$ cat src/rtl/axis_pkt_gen.sv
// AXI4-Stream packet generator: emits numbered packets of programmable length, count,
// inter-packet gap and last-beat keep, with full handshake compliance under backpressure.
module axis_pkt_gen #(
    parameter int DATA_W = 32,
    parameter int KEEP_W = DATA_W / 8,
    parameter int USER_W = 1,
    parameter int LEN_W  = 16
) (
    input  logic              aclk,
    input  logic              aresetn,
    input  logic              start,
    input  logic              abort,
    input  logic [LEN_W-1:0]  cfg_len,
    input  logic [LEN_W-1:0]  cfg_num_pkts,
    input  logic [7:0]        cfg_gap,
    input  logic [KEEP_W-1:0] cfg_last_keep,
    output logic              busy,
    output logic              done,
    output logic [LEN_W-1:0]  pkt_cnt,
    output logic              m_axis_tvalid,
    input  logic              m_axis_tready,
    output logic [DATA_W-1:0] m_axis_tdata,
    output logic [KEEP_W-1:0] m_axis_tkeep,
    output logic              m_axis_tlast,
    output logic [USER_W-1:0] m_axis_tuser
);

    typedef enum logic [1:0] {IDLE, SEND, GAP} state_t;

    localparam logic [KEEP_W-1:0] KEEP_ALL = '1;

    state_t            state_reg;
    logic [LEN_W-1:0]  len_reg;
    logic [LEN_W-1:0]  num_reg;
    logic [LEN_W-1:0]  beat_idx_reg;
    logic [7:0]        gap_reg;
    logic [7:0]        gap_cnt_reg;
    logic [KEEP_W-1:0] keep_reg;
    logic [31:0]       seq_reg;

    logic              hs;
    logic [31:0]       seq_inc;
    logic [LEN_W-1:0]  pkt_inc;
    logic [LEN_W-1:0]  beat_inc;
    logic              run_ends;
    logic              next_is_last;
    logic              first_is_last;
    logic              start_one_beat;
    logic [KEEP_W-1:0] start_keep;

    assign hs             = m_axis_tvalid & m_axis_tready;
    assign seq_inc        = seq_reg + 32'd1;
    assign pkt_inc        = pkt_cnt + LEN_W'(1);
    assign beat_inc       = beat_idx_reg + LEN_W'(1);
    assign run_ends       = (pkt_inc == num_reg) | abort;
    assign next_is_last   = (beat_inc == len_reg - LEN_W'(1));
    assign first_is_last  = (len_reg == LEN_W'(1));
    assign start_one_beat = (cfg_len == LEN_W'(1));
    // A zero last-beat keep is shorthand for a full final beat.
    assign start_keep     = (cfg_last_keep == '0) ? KEEP_ALL : cfg_last_keep;

    always_ff @(posedge aclk or negedge aresetn) begin
        if (!aresetn) begin
            state_reg     <= IDLE;
            len_reg       <= '0;
            num_reg       <= '0;
            beat_idx_reg  <= '0;
            gap_reg       <= '0;
            gap_cnt_reg   <= '0;
            keep_reg      <= '0;
            seq_reg       <= '0;
            busy          <= 1'b0;
            done          <= 1'b0;
            pkt_cnt       <= '0;
            m_axis_tvalid <= 1'b0;
            m_axis_tdata  <= '0;
            m_axis_tkeep  <= '0;
            m_axis_tlast  <= 1'b0;
            m_axis_tuser  <= '0;
        end else begin
            done <= 1'b0;
            case (state_reg)
                IDLE: begin
                    if (start) begin
                        pkt_cnt <= '0;
                        if (cfg_len != '0 && cfg_num_pkts != '0) begin
                            len_reg       <= cfg_len;
                            num_reg       <= cfg_num_pkts;
                            gap_reg       <= cfg_gap;
                            keep_reg      <= start_keep;
                            beat_idx_reg  <= '0;
                            seq_reg       <= '0;
                            busy          <= 1'b1;
                            state_reg     <= SEND;
                            m_axis_tvalid <= 1'b1;
                            m_axis_tdata  <= '0;
                            m_axis_tuser  <= USER_W'(1'b1);
                            m_axis_tlast  <= start_one_beat;
                            m_axis_tkeep  <= start_one_beat ? start_keep : KEEP_ALL;
                        end else begin
                            done <= 1'b1;
                        end
                    end
                end
                SEND: begin
                    if (hs) begin
                        seq_reg <= seq_inc;
                        if (m_axis_tlast) begin
                            pkt_cnt      <= pkt_inc;
                            beat_idx_reg <= '0;
                            if (run_ends) begin
                                state_reg     <= IDLE;
                                busy          <= 1'b0;
                                done          <= 1'b1;
                                m_axis_tvalid <= 1'b0;
                                m_axis_tdata  <= '0;
                                m_axis_tkeep  <= '0;
                                m_axis_tlast  <= 1'b0;
                                m_axis_tuser  <= '0;
                            end else if (gap_reg == 8'd0) begin
                                m_axis_tdata <= DATA_W'(seq_inc);
                                m_axis_tuser <= USER_W'(1'b1);
                                m_axis_tlast <= first_is_last;
                                m_axis_tkeep <= first_is_last ? keep_reg : KEEP_ALL;
                            end else begin
                                state_reg     <= GAP;
                                gap_cnt_reg   <= gap_reg;
                                m_axis_tvalid <= 1'b0;
                                m_axis_tdata  <= '0;
                                m_axis_tkeep  <= '0;
                                m_axis_tlast  <= 1'b0;
                                m_axis_tuser  <= '0;
                            end
                        end else begin
                            beat_idx_reg <= beat_inc;
                            m_axis_tdata <= DATA_W'(seq_inc);
                            m_axis_tuser <= '0;
                            m_axis_tlast <= next_is_last;
                            m_axis_tkeep <= next_is_last ? keep_reg : KEEP_ALL;
                        end
                    end
                end
                GAP: begin
                    if (abort) begin
                        state_reg <= IDLE;
                        busy      <= 1'b0;
                        done      <= 1'b1;
                    end else if (gap_cnt_reg == 8'd1) begin
                        // Counter value 1 marks the last idle cycle; the next cycle shows beat 0.
                        state_reg     <= SEND;
                        m_axis_tvalid <= 1'b1;
                        m_axis_tdata  <= DATA_W'(seq_reg);
                        m_axis_tuser  <= USER_W'(1'b1);
                        m_axis_tlast  <= first_is_last;
                        m_axis_tkeep  <= first_is_last ? keep_reg : KEEP_ALL;
                    end else begin
                        gap_cnt_reg <= gap_cnt_reg - 8'd1;
                    end
                end
                default: state_reg <= IDLE;
            endcase
        end
    end

endmodule

$ cat config.mk
export PLATFORM = ihp-sg13g2
export DESIGN_NAME = axis_pkt_gen
export DESIGN_NICKNAME = d
export VERILOG_FILES = /design/src/rtl/axis_pkt_gen.sv
export SDC_FILE = /design/constraint.sdc
export NUM_CORES = 1
export LEC_CHECK = 0
export BUFFER_PORTS_ARGS = -buffer_cell sg13g2_buf_1
export CAP_MARGIN = 25
export CORE_MARGIN = 22
export CORE_UTILIZATION = 62
export DETAILED_ROUTE_END_ITERATION = 8
export GPL_ROUTABILITY_DRIVEN = 0
export PLACE_DENSITY_LB_ADDON = 0.3
export SLEW_MARGIN = 0
export SYNTH_ARGS = -nofsm -noshare
export SYNTH_HDL_FRONTEND = slang
export SYNTH_SLANG_ARGS = --single-unit
$ cat constraint.sdc
create_clock -name aclk -period 4.5 [get_ports aclk]
set_input_delay 0.675 -clock aclk [delete_from_list [all_inputs] [get_ports aclk]]
set_output_delay 0.675 -clock aclk [all_outputs]
set_load 0.03 [all_outputs]
==> metrics.json, run 1 <==
{
  "finish": {
    "layout_commonest_cell": "sg13g2_buf_1",
    "n_antenna_cell": 0,
    "design.final.nets": 1385,
    "area_growth_syn_to_layout_pct": 10.5,
    "mostFrequentLayoutCells": "sg13g2_buf_1 (220), sg13g2_dfrbpq_1 (159), sg13g2_o21ai_1 (116)",
    "drive_above_1_share": 0.0434,
    "layout.core_utilization": 0.693
  },
  "placement": {
    "dp.final_hpwl_um": 28000,
    "port_buffers": 105,
    "placement.setup.worst_slack_ns": 1.90
  },
  "cts": {
    "cts_max_level": 5,
    "postCtsHoldBufs": 0,
    "clk-insertion-delay-late_ns": 0.37,
    "cts_post_setup_buffers_inserted": 0,
    "cts_resized": 0,
    "cts.clk_slew.worst_paths_ns": 0.02,
    "clk_root_buffer_cell": "sg13g2_buf_8",
    "cts-root-to-sink-buffers": 3,
    "tritoncts_clock_tree": "built",
    "tritoncts.num_buffers": 49,
    "numClockSinks": 159
  },
  "pwr": {
    "clkPwrFrac": 0.392,
    "p_sw_frac": 0.186,
    "ir_worst_vdd_uv": 3460,
    "leakagePower_nw": 685,
    "combPwrFrac": 0.077,
    "internal_power_mw": 3.18,
    "netSwitchingPower_uw": 725,
    "power.sequential.fraction": 0.532,
    "pwr_density_cell_nw_per_um2": 193
  },
  "timing": {
    "drv_fanout": 1,
    "worst_pin_slew_ns": 0.559,
    "post-route-worst-setup-slack_ns": 1.86,
    "maxClockFrequency_mhz": 379,
    "timing.final.setup_violations": 0,
    "slew_headroom": 0.777,
    "final.setup.tns_ns": 0,
    "slew_violations": 0,
    "timing.final.crit_period_ns": 2.64,
    "final_clock_period_utilization_by_the_worst_path": 0.586,
    "grt_setup_unrepaired": "false",
    "hold_viol_final": 0,
    "timing.clock.skew_ns": 0.00471
  },
  "floorplan": {
    "dieArea_um2": 46500,
    "num_rows": 45,
    "tapCellCount": 0,
    "die_h_um": 216,
    "core_area_um2": 29100,
    "starting_density": 0.627,
    "floorplan.io_pins": 106,
    "fp.dieW_um": 216
  },
  "min_path": {
    "endpoint_of_the_worst_hold_timing_path": "m_axis_tdata[0]",
    "worstHoldStart": "m_axis_tdata[0]",
    "worst_hold_path_type": "register to register",
    "min_path_cells": 2
  },
  "synth": {
    "netlist-cell-type-count": 35,
    "seq_area_frac_synth": 0.426,
    "ys_warn_count": 1,
    "synthesized_netlist_net_count": 1240,
    "synthesized_instance_count": 1191,
    "synthesis.area_per_instance_um2": 15.4,
    "syn-cell-area_um2": 18300,
    "postSynthRegisterBits": 159
  },
  "critical_path": {
    "worst_path_most_repeated_cell": "sg13g2_buf_1",
    "path_cells": "and4_1 -> buf_1 -> and2_1 -> nand2_1 -> or2_1 -> a221oi_1 -> a21o_1 -> buf_1 -> buf_1 -> buf_1 -> a221oi_1 -> nand3b_1",
    "timing.setup.critical_path_class": "register to register",
    "worst_path_cell_with_the_longest_stage_delay": "sg13g2_a221oi_1",
    "endpoint_kind": "register",
    "regToRegSetupSlack_ns": 1.86,
    "cp_max_fo": 8,
    "length_in_cells_of_the_worst_reg_to_reg_path": 12,
    "data_required_time_of_the_worst_path_ns": 4.74,
    "timing.critical_path.arrival_ns": 2.88,
    "critical_path.startpoint_type": "register",
    "critical_path.reg2reg.startpoint": "pkt_cnt[3]",
    "timing.critical_path.slowest_cell_delay_ns": 0.37,
    "capture_instance_of_the_worst_register_to_register_path": "m_axis_tdata[9]"
  },
  "flow_run": {
    "cap_viol_max_count": 0
  },
  "route": {
    "detail_route.iter0.violations": 647,
    "number_of_nets_with_antenna_violations_after_routing": 0,
    "drc": 0,
    "dr.pass1.iters": 5,
    "routed_via_density": 6.88,
    "routedWlPerCell_um": 27.8,
    "drt-total-wl_um": 37100,
    "metal2Wirelength_um": 19300,
    "num_vias": 9181,
    "dr_wl_metal3_um": 16000,
    "length_of_routed_metal4_wiring_um": 1670
  },
  "outcome": {
    "violations": "fanout limit",
    "run_status": "complete, but fails checks"
  },
  "grt": {
    "antenna_found_initial": 0,
    "maximum_number_of_pins_on_one_net_before_global_route_repair": 17,
    "grt_overflow": 0,
    "globalRouteTotalUtil": 0.107,
    "grt_pass1_vias": 8981,
    "grt_first_pass_wirelength_um": 58800
  }
}
-- cell type report --
type / count / area (um^2)
multi-input cells: 858 / 9050
fillers: 1347 / 8940
flip-flops and latches: 159 / 7790
repair buffers: 220 / 1600
clock buffers: 49 / 1500
inverters: 48 / 261
clock inverters: 1 / 5.44
-- cells in the mapped netlist, drive strengths merged --
master  number  share of area
a21o        38          0.026
or4          4         0.0032
mux2        51          0.051
buf        126          0.065
nor2        48          0.019
and2        21          0.010
a22oi       49          0.029
or3         10         0.0069
nor4        26          0.017
and4        16          0.013
nand2      106          0.042
nand3b      39          0.027
xnor2       28          0.022
nand3       81          0.040
a221oi      20          0.016
o21ai      116          0.058
nor3        42          0.022
xor2        16          0.013
nor2b       14         0.0069
nand4       36          0.021
a21oi       44          0.022
nand2b      29          0.014
or2         11         0.0055
and3        13         0.0090
inv         48          0.014
dfrbpq     159           0.43
-- logic make-up after synthesis --
logic type / share of synthesized area
and+or+nand+nor: 0.258
AOI/OAI and AO/OA: 0.151
buffers and inverters: 0.0790
DFF: 0.426
muxes: 0.0506
xor gates and xnor gates: 0.0349
-- critical path: cells and delay by family (launching register included) --
| kind | cells | cell delay [ns] |
|---|---|---|
| and+or+nand+nor | 5 | 0.79 |
| buffers and inverters | 4 | 0.74 |
| AOI/OAI and AO/OA | 3 | 0.72 |
| DFF | 1 | 0.25 |
-- routing by layer --
metal / GRT usage / vias up / share of wire
Metal1: - / 4637 / -
Metal2: 0.282 / 4229 / 0.52
Metal3: 0.161 / 311 / 0.43
Metal4: 0.00126 / 4 / 0.045
Metal5: 0 / - / 0.00065
-- power groups by stage --
stage	Clock [mW]	Sequential [mW]	Combinational, mW
6_report	1.53	2.08	0.300
5_1_grt	1.60	2.09	0.331
4_1_cts	1.53	2.08	0.299
3_5_place_dp	0	2.09	0.298
3_3_place_gp	0	2.09	0.289
2_1_floorplan	0	2.09	0.225
-- worst max path at each step --
stage / from / endpoint / slack [ns] / cells after the start
global placement: cfg_num_pkts[12] / m_axis_tdata[19] / 1.94 / 12
floorplan: pkt_cnt[3] / m_axis_tvalid / 2.49 / 13
detailed placement: cfg_num_pkts[9] / m_axis_tdata[19] / 1.90 / 12
CTS: pkt_cnt[2] / m_axis_tdata[11] / 1.90 / 12
global route: pkt_cnt[3] / m_axis_tdata[8] / 1.67 / 12
finish: pkt_cnt[3] / m_axis_tdata[9] / 1.86 / 12
-- metrics by stage --
step                cell area, um^2  std cells  hold WS, ns  power (mW)
floorplan                     18300       1191        0.284        2.31
global placement              18700       1285        0.280        2.38
detailed placement            18700       1285        0.284        2.39
CTS                           20200       1335        0.290        3.91
global route                  20200       1335        0.311        4.02
finish                        20200       1335        0.289        3.90
(Power assumes the default switching activity.)
==> inputs of run 2 (changes only) <==
--- a/config.mk
+++ b/config.mk
@@ -8,7 +8,7 @@
 export BUFFER_PORTS_ARGS = -buffer_cell sg13g2_buf_1
 export CAP_MARGIN = 25
 export CORE_MARGIN = 22
-export CORE_UTILIZATION = 62
+export CORE_UTILIZATION = 60
 export DETAILED_ROUTE_END_ITERATION = 8
 export GPL_ROUTABILITY_DRIVEN = 0
 export PLACE_DENSITY_LB_ADDON = 0.3
==> constraint.sdc (replaced) <==
create_clock -name aclk -period 2.73 [get_ports aclk]
set_input_delay 0.4095 -clock aclk [delete_from_list [all_inputs] [get_ports aclk]]
set_output_delay 0.4095 -clock aclk [all_outputs]
set_load 0.03 [all_outputs]
==> run 2 against run 1 <==
  * The run still ends with fanout limit unresolved
  * First-iteration DRC count rose by 22%
  * Cell count rose by 0.97%
  * Sequential power rose by 64%
  * Via count rose by 1.1%
  * Design area rose by 0.50%
  * Maximum frequency rose by 15%
  * Clock power rose by 64%
  * Global-route usage fell by 0.28 points
==> metrics.json, run 2 (synthesis gave the netlist of run 1 again) <==
{
  "pwr": {
    "leakagePower_nw": 706,
    "combPwrFrac": 0.078,
    "p_total_mw": 6.44,
    "internal_power_mw": 5.24,
    "netSwitchingPower_mw": 1.19,
    "ir_worst_vdd_uv": 6040,
    "power.sequential.fraction": 0.532,
    "p_sw_frac": 0.185,
    "clkPwrFrac": 0.390,
    "pwr_density_cell_nw_per_um2": 317
  },
  "cts": {
    "cts_post_setup_buffers_inserted": 0,
    "clk_root_buffer_cell": "sg13g2_buf_8",
    "tritoncts.num_buffers": 49,
    "clk-insertion-delay-late_ns": 0.37,
    "postCtsHoldBufs": 0,
    "tritoncts_clock_tree": "built",
    "numClockSinks": 159,
    "cts-root-to-sink-buffers": 3,
    "cts.clk_slew.worst_paths_ns": 0.03,
    "cts_resized": 0,
    "cts_max_level": 5
  },
  "timing": {
    "timing.final.setup_violations": 0,
    "slew_headroom": 0.754,
    "timing.final.crit_period_ns": 2.30,
    "drv_fanout": 1,
    "worst_pin_slew_ns": 0.617,
    "post-route-worst-setup-slack_ns": 0.434,
    "hold_viol_final": 0,
    "maxClockFrequency_mhz": 435,
    "final_clock_period_utilization_by_the_worst_path": 0.841,
    "timing.clock.skew_ns": 0.00380,
    "hold-worst-slack_ns": 0.226,
    "grt_setup_unrepaired": "false",
    "final.setup.tns_ns": 0,
    "slew_violations": 0
  },
  "route": {
    "number_of_nets_with_antenna_violations_after_routing": 0,
    "num_vias": 9279,
    "detail_route.iter0.violations": 790,
    "drc": 0,
    "routed_via_density": 6.88,
    "drt-total-wl_um": 37500,
    "routedWlPerCell_um": 27.8,
    "dr.pass1.iters": 5
  },
  "critical_path": {
    "critical_path.startpoint_type": "register",
    "cp_max_fo": 8,
    "data_required_time_of_the_worst_path_ns": 2.97,
    "worst_path_cell_with_the_longest_stage_delay": "sg13g2_a221oi_1",
    "path_cells": "and4_1 -> and2_1 -> nand2_1 -> or2_1 -> a221oi_1 -> a21o_1 -> buf_1 -> a22oi_1 -> nand3b_1",
    "timing.setup.critical_path_class": "register to register",
    "timing.critical_path.arrival_ns": 2.54,
    "gate_family_responsible_for_the_most_delay_along_the_worst_path": "simple AND/OR/NAND/NOR gates",
    "worst-path-buf-inv": 1,
    "endpoint_kind": "register",
    "timing.critical_path.slowest_cell_delay_ns": 0.35
  },
  "grt": {
    "antenna_found_initial": 0,
    "grt_first_pass_wirelength_um": 59700,
    "globalRouteTotalUtil": 0.105,
    "maximum_number_of_pins_on_one_net_before_global_route_repair": 17,
    "grt_pass1_vias": 9051,
    "grt_overflow": 0
  },
  "finish": {
    "layout_commonest_cell": "sg13g2_buf_1",
    "multi_input_area_um2": 9050,
    "postLayoutCellArea_um2": 20300,
    "finalNonFillerCells": 1348,
    "layout.area.seq_um2": 7790,
    "mostFrequentLayoutCells": "sg13g2_buf_1 (229), sg13g2_dfrbpq_1 (159), sg13g2_o21ai_1 (116)",
    "drive_above_1_share": 0.0460,
    "n_antenna_cell": 0,
    "area_growth_syn_to_layout_pct": 11.1,
    "layout.core_utilization": 0.685,
    "fill_cells": 1422,
    "design.final.nets": 1398
  },
  "outcome": {
    "violations": "fanout limit",
    "run_status": "complete, but fails checks"
  },
  "floorplan": {
    "floorplan.io_pins": 106,
    "fp.dieW_um": 219,
    "core_area_um2": 29600,
    "dieArea_um2": 47800,
    "die_h_um": 219,
    "starting_density": 0.617,
    "num_rows": 45,
    "tapCellCount": 0
  },
  "placement": {
    "placement.setup.worst_slack_ns": 0.390,
    "dp.final_hpwl_um": 28600,
    "placedInstanceArea_um2": 18800,
    "port_buffers": 105,
    "post-place-cells": 1298
  },
  "flow_run": {
    "cap_viol_max_count": 0
  },
  "min_path": {
    "worst_hold_path_type": "input pin to register"
  }
}
[run 2: metal layers]
metal	wire length, um	global-route usage	up-vias	part of all wire
Metal3	16200	0.162	356	0.43
Metal4	1800	0.000278	6	0.048
Metal5	61	0	-	0.0016
Metal2	19400	0.269	4238	0.52
Metal1	-	-	4679	-
[run 2: cell type report]
class                           instances  area share
Clock inverter                          1    0.000268
Sequential cell                       159       0.384
Inverter                               48      0.0129
Timing Repair Buffer                  233      0.0836
Clock buffer                           49      0.0741
Multi-Input combinational cell        858       0.446
[run 2: worst paths after layout]
path                                    endpoint  slack, ns        startpoint  depth (start not counted)
worst min register to register  m_axis_tdata[27]       0.30  m_axis_tdata[27]                          2
worst max register to register  m_axis_tdata[30]       0.43        pkt_cnt[2]                          9
min in group asynchronous       m_axis_tdata[30]       0.48           aresetn                          1
max in group asynchronous        m_axis_tdata[3]       1.60           aresetn                          4
worst max-delay path            m_axis_tdata[30]       0.43        pkt_cnt[2]                          9
worst min-delay path                  gap_reg[1]       0.23        cfg_gap[1]                          2
[run 2: power by group through the flow]
stage          registers, mW  logic, mW  clock network [mW]
3_3_place_gp            3.44      0.483                   0
6_report                3.42      0.501                2.51
5_1_grt                 3.44      0.554                2.63
2_1_floorplan           3.44      0.371                   0
4_1_cts                 3.42      0.501                2.53
3_5_place_dp            3.45      0.498                   0
[run 2: worst reg2reg max path: cells and delay by family, from the launching register on]
kind	cells	stage delay (ns)
AO/OA/AOI/OAI	3	0.82
buffers and inverters	1	0.26
flip-flops	1	0.26
AND/OR/NAND/NOR	5	0.84
